This run uses the IHP SG13G2 PDK with a modified .lib file. The gates' delay, capacitance and power values were changed, so the results differ from those of the original IHP SG13G2. The other PDK files (.lef, .gds, wire RC) are unchanged.

**src/rtl/i2c_bus_arbiter.sv**
```systemverilog
// Grants the shared byte-level I2C master engine to one of NREQ requesters and steers the DAQ/TRG/NVIO muxes.
// Define I2C_ARB_FIXED_PRI_EN for fixed priority (lowest index wins) instead of round-robin.
module i2c_bus_arbiter #(
    parameter int NREQ        = 3,
    parameter int TIMEOUT_CYC = 40000,
    parameter int HOLD_CYC    = 8
) (
    input  logic              CLK40,
    input  logic              RST,
    input  logic [NREQ-1:0]   REQ,
    input  logic [2*NREQ-1:0] REQ_BUS,
    input  logic              ENG_BUSY,
    input  logic              STAT_CLR,
    output logic [NREQ-1:0]   GNT,
    output logic [1:0]        BUS_SEL,
    output logic [2:0]        BUS_EN,
    output logic              TIMEOUT,
    output logic [7:0]        STATUS
);
    // Handshake: a requester raises REQ and holds it for the whole transaction; GNT answers one
    // cycle after selection and stays until REQ is low while ENG_BUSY is low, or the hold limit hits.

    typedef enum logic [1:0] {
        ST_IDLE  = 2'b00,
        ST_GRANT = 2'b01,
        ST_GUARD = 2'b10
    } state_t;

    state_t          state_q, state_d;
    logic [NREQ-1:0] gnt_q, gnt_d;
    logic [1:0]      bus_sel_q, bus_sel_d;
    logic [2:0]      bus_en_q, bus_en_d;
    logic            timeout_q, timeout_d;
    logic [1:0]      owner_q, owner_d;
    logic [15:0]     hold_cnt_q, hold_cnt_d, hold_inc;
    logic [7:0]      guard_cnt_q, guard_cnt_d;
    logic            to_flag_q, to_flag_d;
    logic            bad_flag_q, bad_flag_d;
    logic [NREQ-1:0] to_mask_q, to_mask_d;
    logic [NREQ-1:0] bad_mask_q, bad_mask_d;
    logic [NREQ-1:0] bad_req, eligible;
    logic            pick_valid;
    logic [1:0]      pick_idx, pick_bus, cand;
    logic            owner_req, to_event, release_now;
`ifdef I2C_ARB_FIXED_PRI_EN
    // Fixed priority keeps no rotation state.
`else
    logic [1:0]      rr_ptr_q, rr_ptr_d;
`endif

    // The current owner's bus code is frozen at grant, so its REQ_BUS is ignored while it holds GNT.
    always_comb begin
        bad_req  = '0;
        eligible = '0;
        for (int i = 0; i < NREQ; i++) begin
            bad_req[i]  = REQ[i] && (REQ_BUS[2*i +: 2] == 2'd3)
                          && !((state_q == ST_GRANT) && gnt_q[i]);
            eligible[i] = REQ[i] && (REQ_BUS[2*i +: 2] != 2'd3)
                          && !bad_mask_q[i] && !to_mask_q[i];
        end
    end

    always_comb begin
        pick_valid = 1'b0;
        pick_idx   = '0;
        pick_bus   = '0;
        cand       = '0;
`ifdef I2C_ARB_FIXED_PRI_EN
        for (int i = NREQ - 1; i >= 0; i--) begin
            cand = 2'(i);
            if (eligible[cand]) begin
                pick_valid = 1'b1;
                pick_idx   = cand;
                pick_bus   = REQ_BUS[{cand, 1'b0} +: 2];
            end
        end
`else
        for (int k = 0; k < NREQ; k++) begin
            cand = 2'((int'(rr_ptr_q) + k) % NREQ);
            if (!pick_valid && eligible[cand]) begin
                pick_valid = 1'b1;
                pick_idx   = cand;
                pick_bus   = REQ_BUS[{cand, 1'b0} +: 2];
            end
        end
`endif
    end

    always_comb begin
        state_d     = state_q;
        gnt_d       = gnt_q;
        bus_sel_d   = bus_sel_q;
        bus_en_d    = bus_en_q;
        owner_d     = owner_q;
        hold_cnt_d  = hold_cnt_q;
        guard_cnt_d = guard_cnt_q;
        timeout_d   = 1'b0;
        to_event    = 1'b0;
        release_now = 1'b0;
        hold_inc    = (hold_cnt_q == 16'hFFFF) ? hold_cnt_q : hold_cnt_q + 16'd1;
        owner_req   = |(REQ & gnt_q);
`ifdef I2C_ARB_FIXED_PRI_EN
`else
        rr_ptr_d    = rr_ptr_q;
`endif
        case (state_q)
            ST_IDLE: begin
                if (pick_valid) begin
                    state_d    = ST_GRANT;
                    gnt_d      = NREQ'(1) << pick_idx;
                    owner_d    = pick_idx;
                    bus_sel_d  = pick_bus;
                    bus_en_d   = 3'b001 << pick_bus;
                    hold_cnt_d = '0;
`ifdef I2C_ARB_FIXED_PRI_EN
`else
                    rr_ptr_d   = 2'((int'(pick_idx) + 1) % NREQ);
`endif
                end
            end
            ST_GRANT: begin
                hold_cnt_d = hold_inc;
                // hold_inc counts the cycle being closed, so GNT is high for exactly TIMEOUT_CYC cycles.
                if (int'(hold_inc) >= TIMEOUT_CYC) begin
                    to_event    = 1'b1;
                    timeout_d   = 1'b1;
                    release_now = 1'b1;
                end else if (!owner_req && !ENG_BUSY) begin
                    release_now = 1'b1;
                end
            end
            ST_GUARD: begin
                if (guard_cnt_q >= 8'(HOLD_CYC)) begin
                    state_d = ST_IDLE;
                end else begin
                    guard_cnt_d = guard_cnt_q + 8'd1;
                end
            end
            default: state_d = ST_IDLE;
        endcase
        if (release_now) begin
            state_d     = ST_GUARD;
            gnt_d       = '0;
            bus_sel_d   = '0;
            bus_en_d    = '0;
            guard_cnt_d = '0;
        end
    end

    // Masks persist while the offending REQ stays high; a set event beats STAT_CLR.
    always_comb begin
        to_mask_d  = REQ & (to_mask_q | (to_event ? gnt_q : '0));
        bad_mask_d = REQ & (bad_mask_q | bad_req);
        to_flag_d  = to_event | (to_flag_q & ~STAT_CLR);
        bad_flag_d = (|(bad_req & ~bad_mask_q)) | (bad_flag_q & ~STAT_CLR);
    end

    always_ff @(posedge CLK40) begin
        if (RST) begin
            state_q     <= ST_IDLE;
            gnt_q       <= '0;
            bus_sel_q   <= '0;
            bus_en_q    <= '0;
            timeout_q   <= 1'b0;
            owner_q     <= '0;
            hold_cnt_q  <= '0;
            guard_cnt_q <= '0;
            to_flag_q   <= 1'b0;
            bad_flag_q  <= 1'b0;
            to_mask_q   <= '0;
            bad_mask_q  <= '0;
`ifdef I2C_ARB_FIXED_PRI_EN
`else
            rr_ptr_q    <= '0;
`endif
        end else begin
            state_q     <= state_d;
            gnt_q       <= gnt_d;
            bus_sel_q   <= bus_sel_d;
            bus_en_q    <= bus_en_d;
            timeout_q   <= timeout_d;
            owner_q     <= owner_d;
            hold_cnt_q  <= hold_cnt_d;
            guard_cnt_q <= guard_cnt_d;
            to_flag_q   <= to_flag_d;
            bad_flag_q  <= bad_flag_d;
            to_mask_q   <= to_mask_d;
            bad_mask_q  <= bad_mask_d;
`ifdef I2C_ARB_FIXED_PRI_EN
`else
            rr_ptr_q    <= rr_ptr_d;
`endif
        end
    end

    assign GNT     = gnt_q;
    assign BUS_SEL = bus_sel_q;
    assign BUS_EN  = bus_en_q;
    assign TIMEOUT = timeout_q;
    assign STATUS  = {to_flag_q, bad_flag_q, state_q, owner_q, 2'b00};

endmodule

```
**config.mk**
```make
export PLATFORM = ihp-sg13g2
export DESIGN_NAME = i2c_bus_arbiter
export DESIGN_NICKNAME = d
export VERILOG_FILES = /design/src/rtl/i2c_bus_arbiter.sv
export SDC_FILE = /design/constraint.sdc
export NUM_CORES = 1
export LEC_CHECK = 0
export BUFFER_PORTS_ARGS = -buffer_cell sg13g2_buf_2
export CAP_MARGIN = 20
export CORE_MARGIN = 22
export CORE_UTILIZATION = 62
export DETAILED_ROUTE_END_ITERATION = 10
export LIB_FILES = /design/modified/sg13g2_stdcell_typ_1p20V_25C.lib
export PLACE_DENSITY = 0.9
export SLEW_MARGIN = 20
export SYNTH_ARGS = -nofsm -noshare
export SYNTH_HDL_FRONTEND = slang
export SYNTH_SLANG_ARGS = --single-unit
```
**constraint.sdc**
```tcl
create_clock -name CLK40 -period 6.35 [get_ports CLK40]
set_clock_uncertainty 0.15 [all_clocks]
set_input_delay 0.3175 -clock CLK40 [delete_from_list [all_inputs] [get_ports CLK40]]
set_output_delay 0.3175 -clock CLK40 [all_outputs]
set_load 0.05 [all_outputs]
```
**ihp-sg13g2_excerpts/config.mk**
```make
# Excerpt of ihp-sg13g2/config.mk
# The design's config.mk overrides what is set with ?=.
export DONT_USE_CELLS += \
sg13g2_lgcp_1 \
sg13g2_sighold \
sg13g2_slgcp_1 \
sg13g2_dfrbp_2
export IO_PLACER_V ?= Metal2
export IO_PLACER_H ?= Metal3
export MIN_ROUTING_LAYER    ?= Metal2
export MAX_ROUTING_LAYER    ?= Metal5
```
**ihp-sg13g2_excerpts/tech.lef**
```lef
# Excerpt of ihp-sg13g2/lef/sg13g2_tech.lef
LAYER Metal2
  TYPE ROUTING ;
  DIRECTION VERTICAL ;
  PITCH 0.48 ;
  WIDTH 0.20 ;
END Metal2
LAYER Metal3
  TYPE ROUTING ;
  DIRECTION HORIZONTAL ;
  PITCH 0.42 ;
  WIDTH 0.20 ;
END Metal3
LAYER Metal4
  TYPE ROUTING ;
  DIRECTION VERTICAL ;
  PITCH 0.48 ;
  WIDTH 0.20 ;
END Metal4
LAYER Metal5
  TYPE ROUTING ;
  DIRECTION HORIZONTAL ;
  PITCH 0.42 ;
  WIDTH 0.20 ;
END Metal5
# Excerpt of ihp-sg13g2/lef/sg13g2_stdcell.lef
SITE CoreSite
  CLASS CORE ;
  SIZE 0.48 BY 3.78 ;
END CoreSite
```
**ihp-sg13g2_excerpts/setRC.tcl**
```tcl
# Excerpt of ihp-sg13g2/setRC.tcl
# kohm/um and pF/um, for estimates until the routed wires are extracted.
set_layer_rc -layer Metal2 -resistance 2.53519E-03 -capacitance 1.69121E-04
set_layer_rc -layer Metal3 -resistance 1.54329E-03 -capacitance 1.82832E-04
set_layer_rc -layer Metal4 -resistance 6.31424E-04 -capacitance 1.66454E-04
set_layer_rc -layer Metal5 -resistance 6.84051E-04 -capacitance 8.57431E-05
set_wire_rc -signal -resistance 2.07259E-03 -capacitance 1.73072E-04
set_wire_rc -clock -resistance 2.48603E-03 -capacitance 1.44812E-04
```
**ihp-sg13g2_excerpts/modified/cells.lib**
```liberty
/* modified .lib (not the original values) */
/* Excerpt of the modified library that the flow read. It holds, for a selection of cell families,
   the type with the most total area after synthesis of the first run. Some cells of the worst setup
   path after synthesis of the first run are included. Delay tables are given for some arcs of that
   path, cut to the rows and columns near its slews and loads. Of an arc's conditions, only those
   that set its delay on the path are kept. Further tables are examples, with their first few index
   points only. Everything else is left out. */
/* /design/modified/sg13g2_stdcell_typ_1p20V_25C.lib (modified) */
library (sg13g2_stdcell_typ_1p20V_25C) {
  delay_model : table_lookup;
  capacitive_load_unit (1,pf);
  leakage_power_unit : "1pW";
  time_unit : "1ns";
  voltage_unit : "1V";
  nom_voltage : 1.2;
  power_lut_template (POWER_7x7ds1) {
    variable_1 : input_transition_time;
    variable_2 : total_output_net_capacitance;
  }
  lu_table_template (TIMING_DELAY_7x7ds1) {
    variable_1 : input_net_transition;
    variable_2 : total_output_net_capacitance;
  }
  power_lut_template (passive_POWER_7x1ds1) {
    variable_1 : input_transition_time;
  }
  cell (sg13g2_a21oi_1) {
    area : 9.072;
    cell_leakage_power : 73.2653;
    pin (Y) {
      direction : "output";
      function : "!((A1*A2)+B1)";
      internal_power () {
        related_pin : "B1";
        rise_power (POWER_7x7ds1) {
          index_1 ("0.0186, 0.0966");
          index_2 ("0.001, 0.0234");
          values ( \
            "0.00189611, 0.00227442", \
            "0.00184585, 0.00206401" \
          );
        }
      }
    }
    pin (A1) {
      direction : "input";
      capacitance : 0.00271253;
    }
    pin (A2) {
      direction : "input";
      capacitance : 0.00274454;
    }
    pin (B1) {
      direction : "input";
      capacitance : 0.00259046;
    }
  }
  cell (sg13g2_a22oi_1) {
    area : 10.8486;
    pin (Y) {
      direction : "output";
      function : "!((A1*A2)+(B1*B2))";
      timing () {
        related_pin : "B1";
        timing_sense : negative_unate;
        timing_type : combinational;
        when : "(A1 * !A2)";
        cell_fall (TIMING_DELAY_7x7ds1) {
          index_1 ("0.0186, 0.0966, 0.174");
          index_2 ("0.001, 0.0234");
          values ( \
            "0.04479, 0.151076", \
            "0.0741842, 0.193544", \
            "0.0920545, 0.229546" \
          );
        }
      }
    }
    pin (A1) {
      direction : "input";
      capacitance : 0.00279325;
    }
    pin (A2) {
      direction : "input";
      capacitance : 0.00278612;
    }
    pin (B1) {
      direction : "input";
      capacitance : 0.00273408;
    }
    pin (B2) {
      direction : "input";
      capacitance : 0.00271385;
    }
  }
  cell (sg13g2_and3_1) {
    area : 12.7008;
    cell_leakage_power : 177.461;
    pin (X) {
      direction : "output";
      function : "(A*B*C)";
    }
    pin (A) {
      direction : "input";
      capacitance : 0.00190179;
    }
    pin (B) {
      direction : "input";
      capacitance : 0.00188581;
    }
    pin (C) {
      direction : "input";
      capacitance : 0.00189186;
    }
  }
  cell (sg13g2_and4_2) {
    area : 16.3296;
    pin (X) {
      direction : "output";
      function : "(A*B*C*D)";
      timing () {
        related_pin : "A";
        timing_sense : positive_unate;
        timing_type : combinational;
        cell_rise (TIMING_DELAY_7x7ds1) {
          index_1 ("0.0186, 0.0966");
          index_2 ("0.001, 0.0468, 0.078");
          values ( \
            "0.162188, 0.275626, 0.329471", \
            "0.198618, 0.312304, 0.366495" \
          );
        }
      }
    }
    pin (A) {
      direction : "input";
      capacitance : 0.00178025;
    }
    pin (B) {
      direction : "input";
      capacitance : 0.00186944;
    }
    pin (C) {
      direction : "input";
      capacitance : 0.00186779;
    }
    pin (D) {
      direction : "input";
      capacitance : 0.00187282;
    }
  }
  cell (sg13g2_buf_1) {
    area : 7.2576;
    cell_leakage_power : 82.7377;
    pin (X) {
      direction : "output";
      function : "A";
    }
    pin (A) {
      direction : "input";
      capacitance : 0.00162964;
    }
  }
  cell (sg13g2_buf_8) {
    area : 23.5872;
    pin (X) {
      direction : "output";
      function : "A";
      timing () {
        related_pin : "A";
        timing_sense : positive_unate;
        timing_type : combinational;
        cell_rise (TIMING_DELAY_7x7ds1) {
          index_1 ("0.0186, 0.0966");
          index_2 ("0.001, 0.1872");
          values ( \
            "0.0664858, 0.153166", \
            "0.111477, 0.199557" \
          );
        }
      }
    }
    pin (A) {
      direction : "input";
      capacitance : 0.00616736;
    }
  }
  cell (sg13g2_dfrbpq_1) {
    area : 48.9888;
    cell_leakage_power : 663.671;
    pin (Q) {
      direction : "output";
      function : "IQ";
      timing () {
        related_pin : "CLK";
        timing_sense : non_unate;
        timing_type : rising_edge;
        cell_rise (TIMING_DELAY_7x7ds1) {
          index_1 ("0.0186, 0.0966");
          index_2 ("0.001, 0.0234, 0.039");
          values ( \
            "0.198516, 0.281376, 0.336387", \
            "0.246231, 0.329822, 0.38498" \
          );
        }
      }
    }
    pin (CLK) {
      direction : "input";
      capacitance : 0.00246502;
      internal_power () {
        rise_power (passive_POWER_7x1ds1) {
          index_1 ("0.0186, 0.0966");
          values ( \
            "0.0101631, 0.00980766" \
          );
        }
      }
    }
    pin (D) {
      direction : "input";
      capacitance : 0.00126346;
    }
    pin (RESET_B) {
      direction : "input";
      capacitance : 0.00452713;
    }
    ff (IQ,IQN) {
      clear : "RESET_B'";
      clocked_on : "CLK";
      next_state : "D";
    }
  }
  cell (sg13g2_inv_1) {
    area : 5.4432;
    cell_leakage_power : 54.8128;
    pin (Y) {
      direction : "output";
      function : "!(A)";
      timing () {
        related_pin : "A";
        timing_sense : negative_unate;
        timing_type : combinational;
        cell_rise (TIMING_DELAY_7x7ds1) {
          index_1 ("0.0186, 0.0966");
          index_2 ("0.001, 0.0234");
          values ( \
            "0.0226212, 0.0933866", \
            "0.0438167, 0.140117" \
          );
        }
      }
    }
    pin (A) {
      direction : "input";
      capacitance : 0.00226529;
    }
  }
  cell (sg13g2_nand2_1) {
    area : 7.2576;
    cell_leakage_power : 60.9342;
    pin (Y) {
      direction : "output";
      function : "!(A*B)";
    }
    pin (A) {
      direction : "input";
      capacitance : 0.00314566;
    }
    pin (B) {
      direction : "input";
      capacitance : 0.00324615;
    }
  }
  cell (sg13g2_nand3_1) {
    area : 9.072;
    pin (Y) {
      direction : "output";
      function : "!(A*B*C)";
      timing () {
        related_pin : "C";
        timing_sense : negative_unate;
        timing_type : combinational;
        cell_fall (TIMING_DELAY_7x7ds1) {
          index_1 ("0.0966, 0.174, 0.3294, 0.6408");
          index_2 ("0.001, 0.0234, 0.039");
          values ( \
            "0.147549, 0.398298, 0.5646", \
            "0.177802, 0.445326, 0.613819", \
            "0.219383, 0.525864, 0.704063", \
            "0.273638, 0.659259, 0.858724" \
          );
        }
      }
    }
    pin (A) {
      direction : "input";
      capacitance : 0.00313895;
    }
    pin (B) {
      direction : "input";
      capacitance : 0.00328034;
    }
    pin (C) {
      direction : "input";
      capacitance : 0.0032473;
    }
  }
  cell (sg13g2_nor2_1) {
    area : 7.2576;
    cell_leakage_power : 50.5833;
    pin (Y) {
      direction : "output";
      function : "!(A+B)";
      internal_power () {
        related_pin : "B";
        rise_power (POWER_7x7ds1) {
          index_1 ("0.0186, 0.0966, 0.174");
          index_2 ("0.001, 0.0234");
          values ( \
            "0.00150292, 0.00178403", \
            "0.00144679, 0.0016136", \
            "0.00155047, 0.00159872" \
          );
        }
      }
    }
    pin (A) {
      direction : "input";
      capacitance : 0.00252376;
    }
    pin (B) {
      direction : "input";
      capacitance : 0.00242282;
    }
  }
  cell (sg13g2_nor2_2) {
    area : 10.8864;
    pin (Y) {
      direction : "output";
      function : "!(A+B)";
      timing () {
        related_pin : "B";
        timing_sense : negative_unate;
        timing_type : combinational;
        cell_rise (TIMING_DELAY_7x7ds1) {
          index_1 ("0.0186, 0.0966, 0.174, 0.3294, 0.6408, 1.263");
          index_2 ("0.001, 0.0234, 0.039");
          values ( \
            "0.0487656, 0.155928, 0.227611", \
            "0.0809883, 0.20919, 0.282482", \
            "0.0975692, 0.253732, 0.333507", \
            "0.120564, 0.321845, 0.418699", \
            "0.150755, 0.418436, 0.544671", \
            "0.190505, 0.543958, 0.713617" \
          );
        }
      }
    }
    pin (A) {
      direction : "input";
      capacitance : 0.00481676;
    }
    pin (B) {
      direction : "input";
      capacitance : 0.00465159;
    }
  }
  cell (sg13g2_o21ai_1) {
    area : 9.072;
    cell_leakage_power : 93.7136;
    pin (Y) {
      direction : "output";
      function : "!((A1+A2)*B1)";
      timing () {
        related_pin : "A1";
        timing_sense : negative_unate;
        timing_type : combinational;
        cell_rise (TIMING_DELAY_7x7ds1) {
          index_1 ("0.0186, 0.0966");
          index_2 ("0.001, 0.0234, 0.039");
          values ( \
            "0.0929097, 0.310842, 0.460068", \
            "0.132534, 0.355884, 0.505504" \
          );
        }
      }
    }
    pin (A1) {
      direction : "input";
      capacitance : 0.00316926;
    }
    pin (A2) {
      direction : "input";
      capacitance : 0.00314016;
    }
    pin (B1) {
      direction : "input";
      capacitance : 0.00301705;
    }
  }
  cell (sg13g2_or3_1) {
    area : 12.7008;
    cell_leakage_power : 145.088;
    pin (X) {
      direction : "output";
      function : "(A+B+C)";
      timing () {
        related_pin : "A";
        timing_sense : positive_unate;
        timing_type : combinational;
        cell_rise (TIMING_DELAY_7x7ds1) {
          index_1 ("0.0186, 0.0966, 0.174");
          index_2 ("0.001, 0.0234, 0.039");
          values ( \
            "0.0684298, 0.140129, 0.186461", \
            "0.111769, 0.183886, 0.230176", \
            "0.141233, 0.214508, 0.260758" \
          );
        }
      }
    }
    pin (A) {
      direction : "input";
      capacitance : 0.00259423;
    }
    pin (B) {
      direction : "input";
      capacitance : 0.00252763;
    }
    pin (C) {
      direction : "input";
      capacitance : 0.00240308;
    }
  }
  cell (sg13g2_tiehi) {
    area : 7.2576;
    cell_leakage_power : 53.4208;
    pin (L_HI) {
      direction : "output";
      function : "1";
    }
  }
  cell (sg13g2_xor2_1) {
    area : 14.5152;
    cell_leakage_power : 125.676;
    pin (X) {
      direction : "output";
      function : "(A^B)";
      timing () {
        related_pin : "A";
        timing_sense : non_unate;
        timing_type : combinational;
        cell_rise (TIMING_DELAY_7x7ds1) {
          index_1 ("0.0186, 0.0966, 0.174");
          index_2 ("0.001, 0.0234");
          values ( \
            "0.0757568, 0.24596", \
            "0.112668, 0.288659", \
            "0.135257, 0.324603" \
          );
        }
      }
    }
    pin (A) {
      direction : "input";
      capacitance : 0.00603253;
    }
    pin (B) {
      direction : "input";
      capacitance : 0.00539239;
    }
  }
}
```
# results with the modified .lib
* Word-level counts from Yosys, hierarchy flattened
Index checks and enable logic that the tools add are counted.
** Operators by class
- Shift-type cells :: 5
- Muxes and demuxes :: 28
- Order comparisons :: 5
- Bitwise gates (word level) :: 14
- Add/subtract/negate cells :: 5
- Eq/ne operators :: 14
- Div/mod/pow operators :: 4
- Reductions and logical operators :: 44
** Operators by type and width (count)
- 32-bit by 3-bit remainder unit with 32-bit output, second input constant :: 3
- 3-bit by 3-bit remainder unit with 32-bit output, second input constant :: 1
- 16-bit two-way mux :: 2
- 16-bit one-hot mux with 2 select lines :: 1
- 1-bit logical AND :: 21
- 2-bit two-way mux :: 9
- 6-bit by 4-bit indexed part select with 2-bit output :: 3
- 16-bit by 1-bit adder with 16-bit output, second input constant :: 1
- 16-bit == test, second input constant :: 1
- 16-bit >= comparator, second input constant :: 1
- 1-bit logical NOT :: 13
- 3-bit AND :: 4
- 2-bit inequality test, second input constant :: 6
- 1-bit two-way mux :: 11
- 2-bit by 3-bit < comparator with 1-bit output, second input constant :: 3
- 8-bit by 1-bit adder with 8-bit output, second input constant :: 1
- 2-bit == test, second input constant :: 4
- 8-bit by 4-bit >= comparator with 1-bit output, second input constant :: 1
- 2-bit by 1-bit adder with 3-bit output, second input constant :: 2
- 1-bit binary-select mux with 2-bit select :: 3
- 3-bit inequality test, second input constant :: 2
- 3-bit bitwise OR :: 2
- 2-bit one-hot mux with 3 select lines :: 1
- 2-bit AND reduction :: 3
- other kinds (13) :: 20
** Word-level totals
- Input bits :: 13
- Output and inout port bits :: 17
- Register bits :: 47
- Logic and storage cells :: 133

* Logic depth before layout (Yosys ltp)
Gate-level depths: netlist of the first run.
- Word-level depth :: 16
- Depth in mapped cells :: 11
- Gate-level depth less buffers :: 7

* Worst setup path after synthesis of the first run
No wires, ideal clock.
- Path type :: register -> register
- Start :: register hold_cnt_q[0]
- End :: register hold_cnt_q[0]
- Slack :: 4.208 ns
- Data arrival time :: 1.831 ns
- Stages on the path, launching flop included :: 9
- Clock period less this slack :: 2.142 ns
- Library setup time :: 0.161 ns
- Cells stage by stage :: dfrbpq_1 buf_8 and4_2 nand4_1 nor2_2 nand3_1 nand2_1 a22oi_1 nor2_2
** On the way
- Longest elaborated chain between the ends :: 3
- Elaborated cells between the ends (all ways) :: 4
** RTL lines
- start: declaration :: RTL line 35 : logic [15:0] hold_cnt_q, hold_cnt_d, hold_inc;
- start signal: assignment :: RTL line 183 : hold_cnt_q <= hold_cnt_d;
- 16-bit by 1-bit adder with 16-bit output or 16-bit == test (tied branches) :: RTL line 100 : hold_inc = (hold_cnt_q == 16'hFFFF) ? hold_cnt_q : hold_cnt_q + 16'd1;
- 16-bit two-way mux (*) :: RTL line 100
- 16-bit one-hot mux with 2 select lines (*) :: RTL line 106 : case (state_q)
Mark *: on every way between the ends. The rest lies on a longest branch, timed or not.
A chain may end at the register's enable or synchronous reset.

* Worst setup path in the final report of the first run
- Start :: register hold_cnt_q[0]
- End :: register bus_sel_q[1], in the netlist BUS_SEL[1]
** On the way
- Longest elaborated chain between the ends :: 6
- Elaborated cells between the ends (all ways) :: 7
** RTL lines
- 16-bit by 1-bit adder with 16-bit output or 16-bit == test (tied branches) :: RTL line 100
- 16-bit two-way mux (*) :: RTL line 100
- 16-bit >= comparator (*) :: RTL line 124 : if (int'(hold_inc) >= TIMEOUT_CYC) begin
- 1-bit two-way mux (*) :: RTL line 124
- 1-bit two-way mux (*) :: RTL line 106
- 2-bit OR reduction (no line) (*)
- end signal: assignment :: RTL line 179 : bus_sel_q <= bus_sel_d;
- end: declaration :: RTL line 31 : logic [1:0] bus_sel_q, bus_sel_d;
Marks and branches as above.

* Use of the excerpt's cells after synthesis of the first run
** Cells by type
- dfrbpq_1 :: count 44, area of all instances 2155.5 µm²
- a21oi_1 :: count 33, area of all instances 299.4 µm²
- nor2_1 :: count 30, area of all instances 217.7 µm²
- o21ai_1 :: count 23, area of all instances 208.7 µm²
- nand2_1 :: count 21, area of all instances 152.4 µm²
- buf_1 :: count 20, area of all instances 145.2 µm²
- nand3_1 :: count 14, area of all instances 127.0 µm²
- and3_1 :: count 9, area of all instances 114.3 µm²
- a22oi_1 :: count 10, area of all instances 108.5 µm²
- inv_1 :: count 13, area of all instances 70.8 µm²
- buf_8 :: count 2, area of all instances 47.2 µm²
- or3_1 :: count 3, area of all instances 38.1 µm²
- xor2_1 :: count 2, area of all instances 29.0 µm²
- nor2_2 :: count 2, area of all instances 21.8 µm²
- and4_2 :: count 1, area of all instances 16.3 µm²
- tiehi :: count 1, area of all instances 7.3 µm²
- other types (14) :: count 77, area of all instances 798.3 µm²
- all cells :: count 305, area of all instances 4557.4 µm²

* Cell delays on the worst setup path before layout of the first run
No wires, ideal clock.
** Launch
- Path type :: register -> register
- Launch clock arrival :: 0.0000 ns
** Arc by arc
- dfrbpq_1 :: arc CLK -> Q, edges rise -> rise, slew at the input 0.0000 ns, fanout 1, load 0.0063 pF, cell delay 0.2066 ns, output arrival 0.2066 ns
- buf_8 :: arc A -> X, edges rise -> rise, slew at the input 0.0475 ns, fanout 8, load 0.0217 pF, cell delay 0.0928 ns, output arrival 0.2994 ns
- and4_2 :: arc A -> X, edges rise -> rise, slew at the input 0.0305 ns, fanout 4, load 0.0115 pF, cell delay 0.1937 ns, output arrival 0.4932 ns
- nand4_1 :: arc D -> Y, edges rise -> fall, slew at the input 0.0671 ns, fanout 6, load 0.0171 pF, cell delay 0.4058 ns, output arrival 0.8990 ns
- nor2_2 :: arc B -> Y, edges fall -> rise, slew at the input 0.3920 ns, fanout 3, load 0.0096 pF, cell delay 0.2086 ns, output arrival 1.1076 ns
- nand3_1 :: arc C -> Y, edges rise -> fall, slew at the input 0.1813 ns, fanout 6, load 0.0178 pF, cell delay 0.3816 ns, output arrival 1.4892 ns
- nand2_1 :: arc B -> Y, edges fall -> rise, slew at the input 0.3126 ns, fanout 1, load 0.0029 pF, cell delay 0.1660 ns, output arrival 1.6552 ns
- a22oi_1 :: arc B1 -> Y, edges rise -> fall, slew at the input 0.1315 ns, fanout 1, load 0.0045 pF, cell delay 0.1023 ns, output arrival 1.7575 ns
- nor2_2 :: arc B -> Y, edges fall -> rise, slew at the input 0.0743 ns, fanout 1, load 0.0012 pF, cell delay 0.0732 ns, output arrival 1.8307 ns
** At the end point
- Data arrival time :: 1.8307 ns
- Required time :: 6.0388 ns
- Slack :: 4.2081 ns

# results with the modified .lib
==> results of run 1 <==
-- cell families (layout without fill, tap and decap cells) --
kind of cell | after synthesis | in the layout | share of synthesized area [%]
simple gates | 140 | 140 | 28.23
buf+inv | 40 | 66 | 6.768
flops | 44 | 44 | 47.30
xor+xnor | 3 | 3 | 0.9555
compound gates | 76 | 76 | 16.43
other cells | 2 | 46 | 0.3185
-- layout make-up --
cell class                 instances  area share, %
clock buffer                      13          3.652
inverter                          13          1.369
multi-input combinational        219          40.24
sequential                        44          41.71
tie                               46          6.461
timing repair buffer              40          6.566
-- synthesized netlist by cell type, drive strengths merged --
| master | count | area [um^2] |
|---|---|---|
| dfrbpq | 44 | 2156 |
| a21oi | 33 | 299.4 |
| nor2 | 32 | 239.5 |
| buf | 27 | 237.7 |
| o21ai | 23 | 208.7 |
| nand2 | 21 | 152.4 |
| nor3 | 18 | 163.3 |
| nand3 | 14 | 127.0 |
| inv | 13 | 70.76 |
| a22oi | 10 | 108.5 |
| and3 | 9 | 114.3 |
| nand2b | 8 | 72.58 |
| nor4 | 8 | 87.09 |
| a21o | 7 | 88.91 |
| nand4 | 7 | 76.20 |
| nor2b | 7 | 63.50 |
| and2 | 6 | 54.43 |
| and4 | 4 | 59.88 |
| a221oi | 3 | 43.55 |
| or3 | 3 | 38.10 |
| or4 | 2 | 29.03 |
| xor2 | 2 | 29.03 |
| or2 | 1 | 9.072 |
| tiehi | 1 | 7.258 |
| tielo | 1 | 7.258 |
| xnor2 | 1 | 14.52 |
-- power groups by stage --
stage | Sequential [mW] | Combinational (mW) | Clock, mW
floorplan | 0.374 | 0.0491 | 0
global placement | 0.367 | 0.0745 | 0
detailed placement | 0.367 | 0.0764 | 0
CTS | 0.362 | 0.0768 | 0.138
global route | 0.363 | 0.0852 | 0.148
finish | 0.362 | 0.0771 | 0.135
-- worst register-to-register path, stage by stage (launching register included) --
cell,delay (ns)
dfrbpq_1,0.32
and4_2,0.26
and4_1,0.31
nand4_1,0.32
a22oi_1,0.21
or3_1,0.22
nand2_1,0.28
buf_1,0.22
nor3_1,0.21
-- flip-flops by register name, indices dropped and copies added, names as in the netlist --
register,count
hold_cnt_q,16
guard_cnt_q,8
GNT,3
bad_mask_q,3
to_mask_q,3
BUS_SEL,2
rr_ptr_q,2
state_q,2
BUS_EN,1
TIMEOUT,1
bad_flag_q,1
owner_q,1
to_flag_q,1
-- path summary, 6_finish.rpt --
check / startpoint / endpoint / cells past startpoint
max reg2reg: hold_cnt_q[0] / BUS_SEL[1] / 8
min: RST / rr_ptr_q[1] / 2
min reg2reg: guard_cnt_q[4] / guard_cnt_q[4] / 1
max: hold_cnt_q[0] / BUS_SEL[1] / 8
-- per-layer routing --
| metal | global-route usage [%] | vias to the layer above | wire length [um] |
|---|---|---|---|
| Metal5 | 0 | - | 0 |
| Metal4 | 0.3811 | 0 | 256 |
| Metal3 | 10.12 | 51 | 3437 |
| Metal2 | 17.37 | 962 | 4371 |
| Metal1 | - | 1192 | - |
-- through the flow --
stage / hold WS (ns) / instances / util [%] / area (um^2) / setup slack [ns]
2_1_floorplan: 0.1683 / 349 / - / 4877 / 4.208
3_3_place_gp: 0.1810 / 362 / 70.07 / 4979 / 3.697
3_5_place_dp: 0.1823 / 362 / 70.07 / 4979 / 3.703
4_1_cts: 0.07726 / 375 / 72.73 / 5167 / 3.669
5_1_grt: 0.06840 / 375 / 72.73 / 5167 / 3.353
6_report: 0.08960 / 375 / 72.73 / 5167 / 3.661
==> out/results.tsv, run 1 <==
metric	value	unit
status	complete, no violations	
overall routing resource usage	6.730	%
area of the multi-input gates	2079	um^2
leakage power	131.2	nW
Num CTS Buffers	9	
drt initial violations	128	
crit share post-route	42.35	%
power share of the combinational group	13.4	%
family with the most delay on the worst path	simple AND/OR/NAND/NOR gates	
RSZ-0062 raised after global routing	no	
global route total overflow	0	
register area share after synthesis	47.30	%
clock power share	23.5	%
final slew viol count	0	
worst path arrival time	2.61	ns
internal power	0.4595	mW
number of synthesized register bits	44	
CTS root buf	buf_4	
clock tree buffer depth	2	
Std-Cell Rows	22	
Slew HR	76.38	%
Clk Latency, worst-skew pair	0.26	ns
Critical Path Start Type	flip-flop	
first-pass GRT wire length	13100	um
actual slew at the worst max-slew pin	0.5923	ns
Syn Inst Count	305	
vias in the first global route	2278	
worst path required time	6.27	ns
H-tree depth	3	
Clk pin slew, worst setup/hold paths	0.05	ns
largest net degree at the start of global routing	9	
combined area of all synthesized cells	4558	um^2
Final Wtd Congestion	0.5159	
Crit path largest cell delay	0.32	ns
DRT Wirelength	8065	um
IO Pins	30	
Filler cells	352	
Via density	5.880	
HPWL after detailed placement	6314	um
CTS Sinks	44	
critical path fanouts, max	8	
sw power	0.1148	mW
WL/cell	21.51	um
leading cell types in the layout, fill and taps excluded	44 x dfrbpq_1, 44 x tiehi, 33 x a21oi_1	
register area	2156	um^2
initial antenna violation count	0	
Seq pwr share	63.1	%
Mean Syn Cell Area	14.94	um^2
Die H	129.7	um
Yosys warnings	1	
DRC viols	0	
Cell Chain, Critical Path	and4_2 -> and4_1 -> nand4_1 -> a22oi_1 -> or3_1 -> nand2_1 -> buf_1 -> nor3_1	
Tmin final	2.689	ns
CTS Hold Bufs	0	
via count	2205	
Yosys cell types	30	
Well Taps	0	
drt pass-1 iters	4	
max-cap violation count	0	
Worst R2R Setup Slack	3.66	ns
Placeable Area	7105	um^2
Final Hold Viols	0	
nets	386	
VDD IR max	1.542	mV
Buffers on Ports	27	
CP Class	reg -> reg	
switching share of power	19.98	%
ANT cells	0	
area delta synth->final	13.38	%
# setup viols final	0	
remaining antenna violation count	0	
Overall Power	0.5744	mW
setup_tns	0	ns
number of buffer and inverter stages on the critical path	1	
share of layout cells above drive strength 1	11.47	%
CTS resizes	0	
max-fanout violation count	0	
initial core utilization	64.15	%
pwr/cell area	111.2	nW/um^2
Die Span X	129.7	um
Worst Hold Class	in -> reg	
CTS tree	done	
Setup Buffers After CTS	0	
Die Area	16830	um^2
f_max	0.3718	GHz
Crit-path slowest cell	dfrbpq_1	
Crit. End Element	flip-flop	
Note: power is estimated with default switching activity, not from simulation.
==> run 2, diff against run 1 <==
--- a/config.mk
+++ b/config.mk
@@ -8,10 +8,10 @@
 export BUFFER_PORTS_ARGS = -buffer_cell sg13g2_buf_2
 export CAP_MARGIN = 20
 export CORE_MARGIN = 22
-export CORE_UTILIZATION = 62
+export CORE_UTILIZATION = 58
 export DETAILED_ROUTE_END_ITERATION = 10
 export LIB_FILES = /design/modified/sg13g2_stdcell_typ_1p20V_25C.lib
-export PLACE_DENSITY = 0.9
+export PLACE_DENSITY = 0.85
 export SLEW_MARGIN = 20
 export SYNTH_ARGS = -nofsm -noshare
 export SYNTH_HDL_FRONTEND = slang
==> constraint.sdc (replaced) <==
create_clock -name CLK40 -period 2.65 [get_ports CLK40]
set_clock_uncertainty 0.15 [all_clocks]
set_input_delay 0.1325 -clock CLK40 [delete_from_list [all_inputs] [get_ports CLK40]]
set_output_delay 0.1325 -clock CLK40 [all_outputs]
set_load 0.05 [all_outputs]
# results with the modified .lib
==> out/results.tsv, run 2 (synthesis gave the netlist of run 1 again) <==
metric	value	unit
Cell Chain, Critical Path	and4_2 -> and4_1 -> nand4_1 -> a22oi_1 -> or3_1 -> nand2_1 -> buf_1 -> nor3_1	
pwr/cell area	262.2	nW/um^2
worst setup path startpoint	hold_cnt_q[0]	
status	complete, no violations	
CTS tree	done	
Worst R2R Setup Slack	0.24	ns
worst path required time	2.58	ns
global route total overflow	0	
Final Wtd Congestion	0.5222	
register area	2156	um^2
finished layout cell area	5300	um^2
Top reg by flops	hold_cnt_q	
area of the multi-input gates	2087	um^2
leading cell types in the layout, fill and taps excluded	44 x dfrbpq_1, 44 x tiehi, 33 x a21oi_1	
Well Taps	0	
IO Pins	30	
remaining antenna violation count	0	
Tmin final	2.408	ns
Die H	132.6	um
share of layout cells above drive strength 1	11.63	%
Worst Hold Class	in -> reg	
first-pass GRT wire length	13870	um
Critical R2R Capture	BUS_SEL[1]	
actual slew at the worst max-slew pin	0.4718	ns
crit share post-route	90.85	%
CP endpoint	BUS_SEL[1]	
RSZ-0062 raised after global routing	no	
Die Span X	132.6	um
DRC viols	0	
clock tree buffer depth	2	
Overall Power	1.389	mW
Place WS	0.2556	ns
nets	398	
overall routing resource usage	6.905	%
Levels on crit path	8	
largest net degree at the start of global routing	9	
number of buffer and inverter stages on the critical path	1	
Inst Count DP	367	
critical path fanouts, max	8	
placed instance area	5015	um^2
Largest regs	hold_cnt_q (16), guard_cnt_q (8)	
DRT Wirelength	8564	um
Slew HR	81.18	%
max-fanout violation count	0	
Via density	6.096	
area delta synth->final	16.28	%
Crit-path slowest cell	dfrbpq_1	
leakage power	160.1	nW
Largest register FFs	16	
VDD IR max	2.303	mV
Die Area	17590	um^2
max-cap violation count	0	
worst path arrival time	2.34	ns
initial core utilization	59.36	%
via count	2359	
CTS root buf	buf_4	
Std-Cell Rows	23	
vias in the first global route	2304	
family with the most delay on the worst path	simple AND/OR/NAND/NOR gates	
Buffers on Ports	27	
f_max	0.4154	GHz
H-tree depth	3	
WL/cell	22.13	um
Crit path largest cell delay	0.32	ns
Filler cells	378	
final slew viol count	0	
Placeable Area	7679	um^2
Crit. End Element	flip-flop	
HPWL after detailed placement	6520	um
Clk Latency, worst-skew pair	0.26	ns
Final Hold Viols	0	
initial antenna violation count	0	
Num CTS Buffers	9	
Setup WS post-layout	0.2425	ns
worst r2r src	hold_cnt_q[0]	
Clk pin slew, worst setup/hold paths	0.05	ns
drt pass-1 iters	4	
Finished Layout Cells	387	
# setup viols final	0	
setup_tns	0	ns
Critical Path Start Type	flip-flop	
drt initial violations	190	
CTS Sinks	44	
R2R cell count	8	
CP Class	reg -> reg	
ANT cells	0	
-- run 2: stage by stage --
stage	util, %	hold slack, ns
after floorplan	-	0.09929
after global placement	65.31	0.1856
after detailed placement	65.31	0.1827
after CTS	68.62	0.005838
after global routing	69.02	0.001266
final	69.02	0.02118
-- run 2: worst min-delay path by stage --
stage / startpoint / to / slack [ns] / depth (start not counted)
after floorplan: REQ[0] / to_mask_q[0] / 0.1 / 2
after global placement: guard_cnt_q[4] / guard_cnt_q[4] / 0.19 / 1
after detailed placement: RST / hold_cnt_q[1] / 0.18 / 2
after CTS: REQ_BUS[4] / bad_mask_q[2] / 0.006 / 3
after global routing: REQ_BUS[4] / bad_mask_q[2] / 0.001 / 3
final: STAT_CLR / to_flag_q / 0.02 / 3
-- run 2: report_power, final --
group / total, mW / switching [mW] / internal (mW)
Combinational: 0.192 / 0.130 / 0.0612
Clock: 0.329 / 0.137 / 0.192
Sequential: 0.868 / 0.0166 / 0.852
Total: 1.39 / 0.284 / 1.11
-- run 2: final cells by class --
type | count | share of cell area [%]
clock buffers | 13 | 3.560
inverters | 13 | 1.335
multi-input cells | 219 | 39.37
flip-flops and latches | 44 | 40.67
tie cells | 46 | 6.299
repair buffers | 52 | 8.764
-- run 2: per-layer routing --
layer	wire length, um	track usage (%)
Metal3	3537	9.778
Metal2	4682	18.88
Metal4	343	0.1068
Metal5	0	0
-- run 2: worst register-to-register path, stage delays in order (launching register included) --
cell and delay [ns]:
dfrbpq_1 0.32, and4_2 0.26, and4_1 0.29, nand4_1 0.29
a22oi_1 0.18, or3_1 0.22, nand2_1 0.16, buf_1 0.18
nor3_1 0.18
-- run 2: timing repair --
item / in CTS / in global routing
hold endpoints to repair: 5 / 0
setup buffers: 0 / 3
hold buffers: 4 / 0
gates resized for setup: 0 / 1
endpoints found under the setup margin: 0 / 5
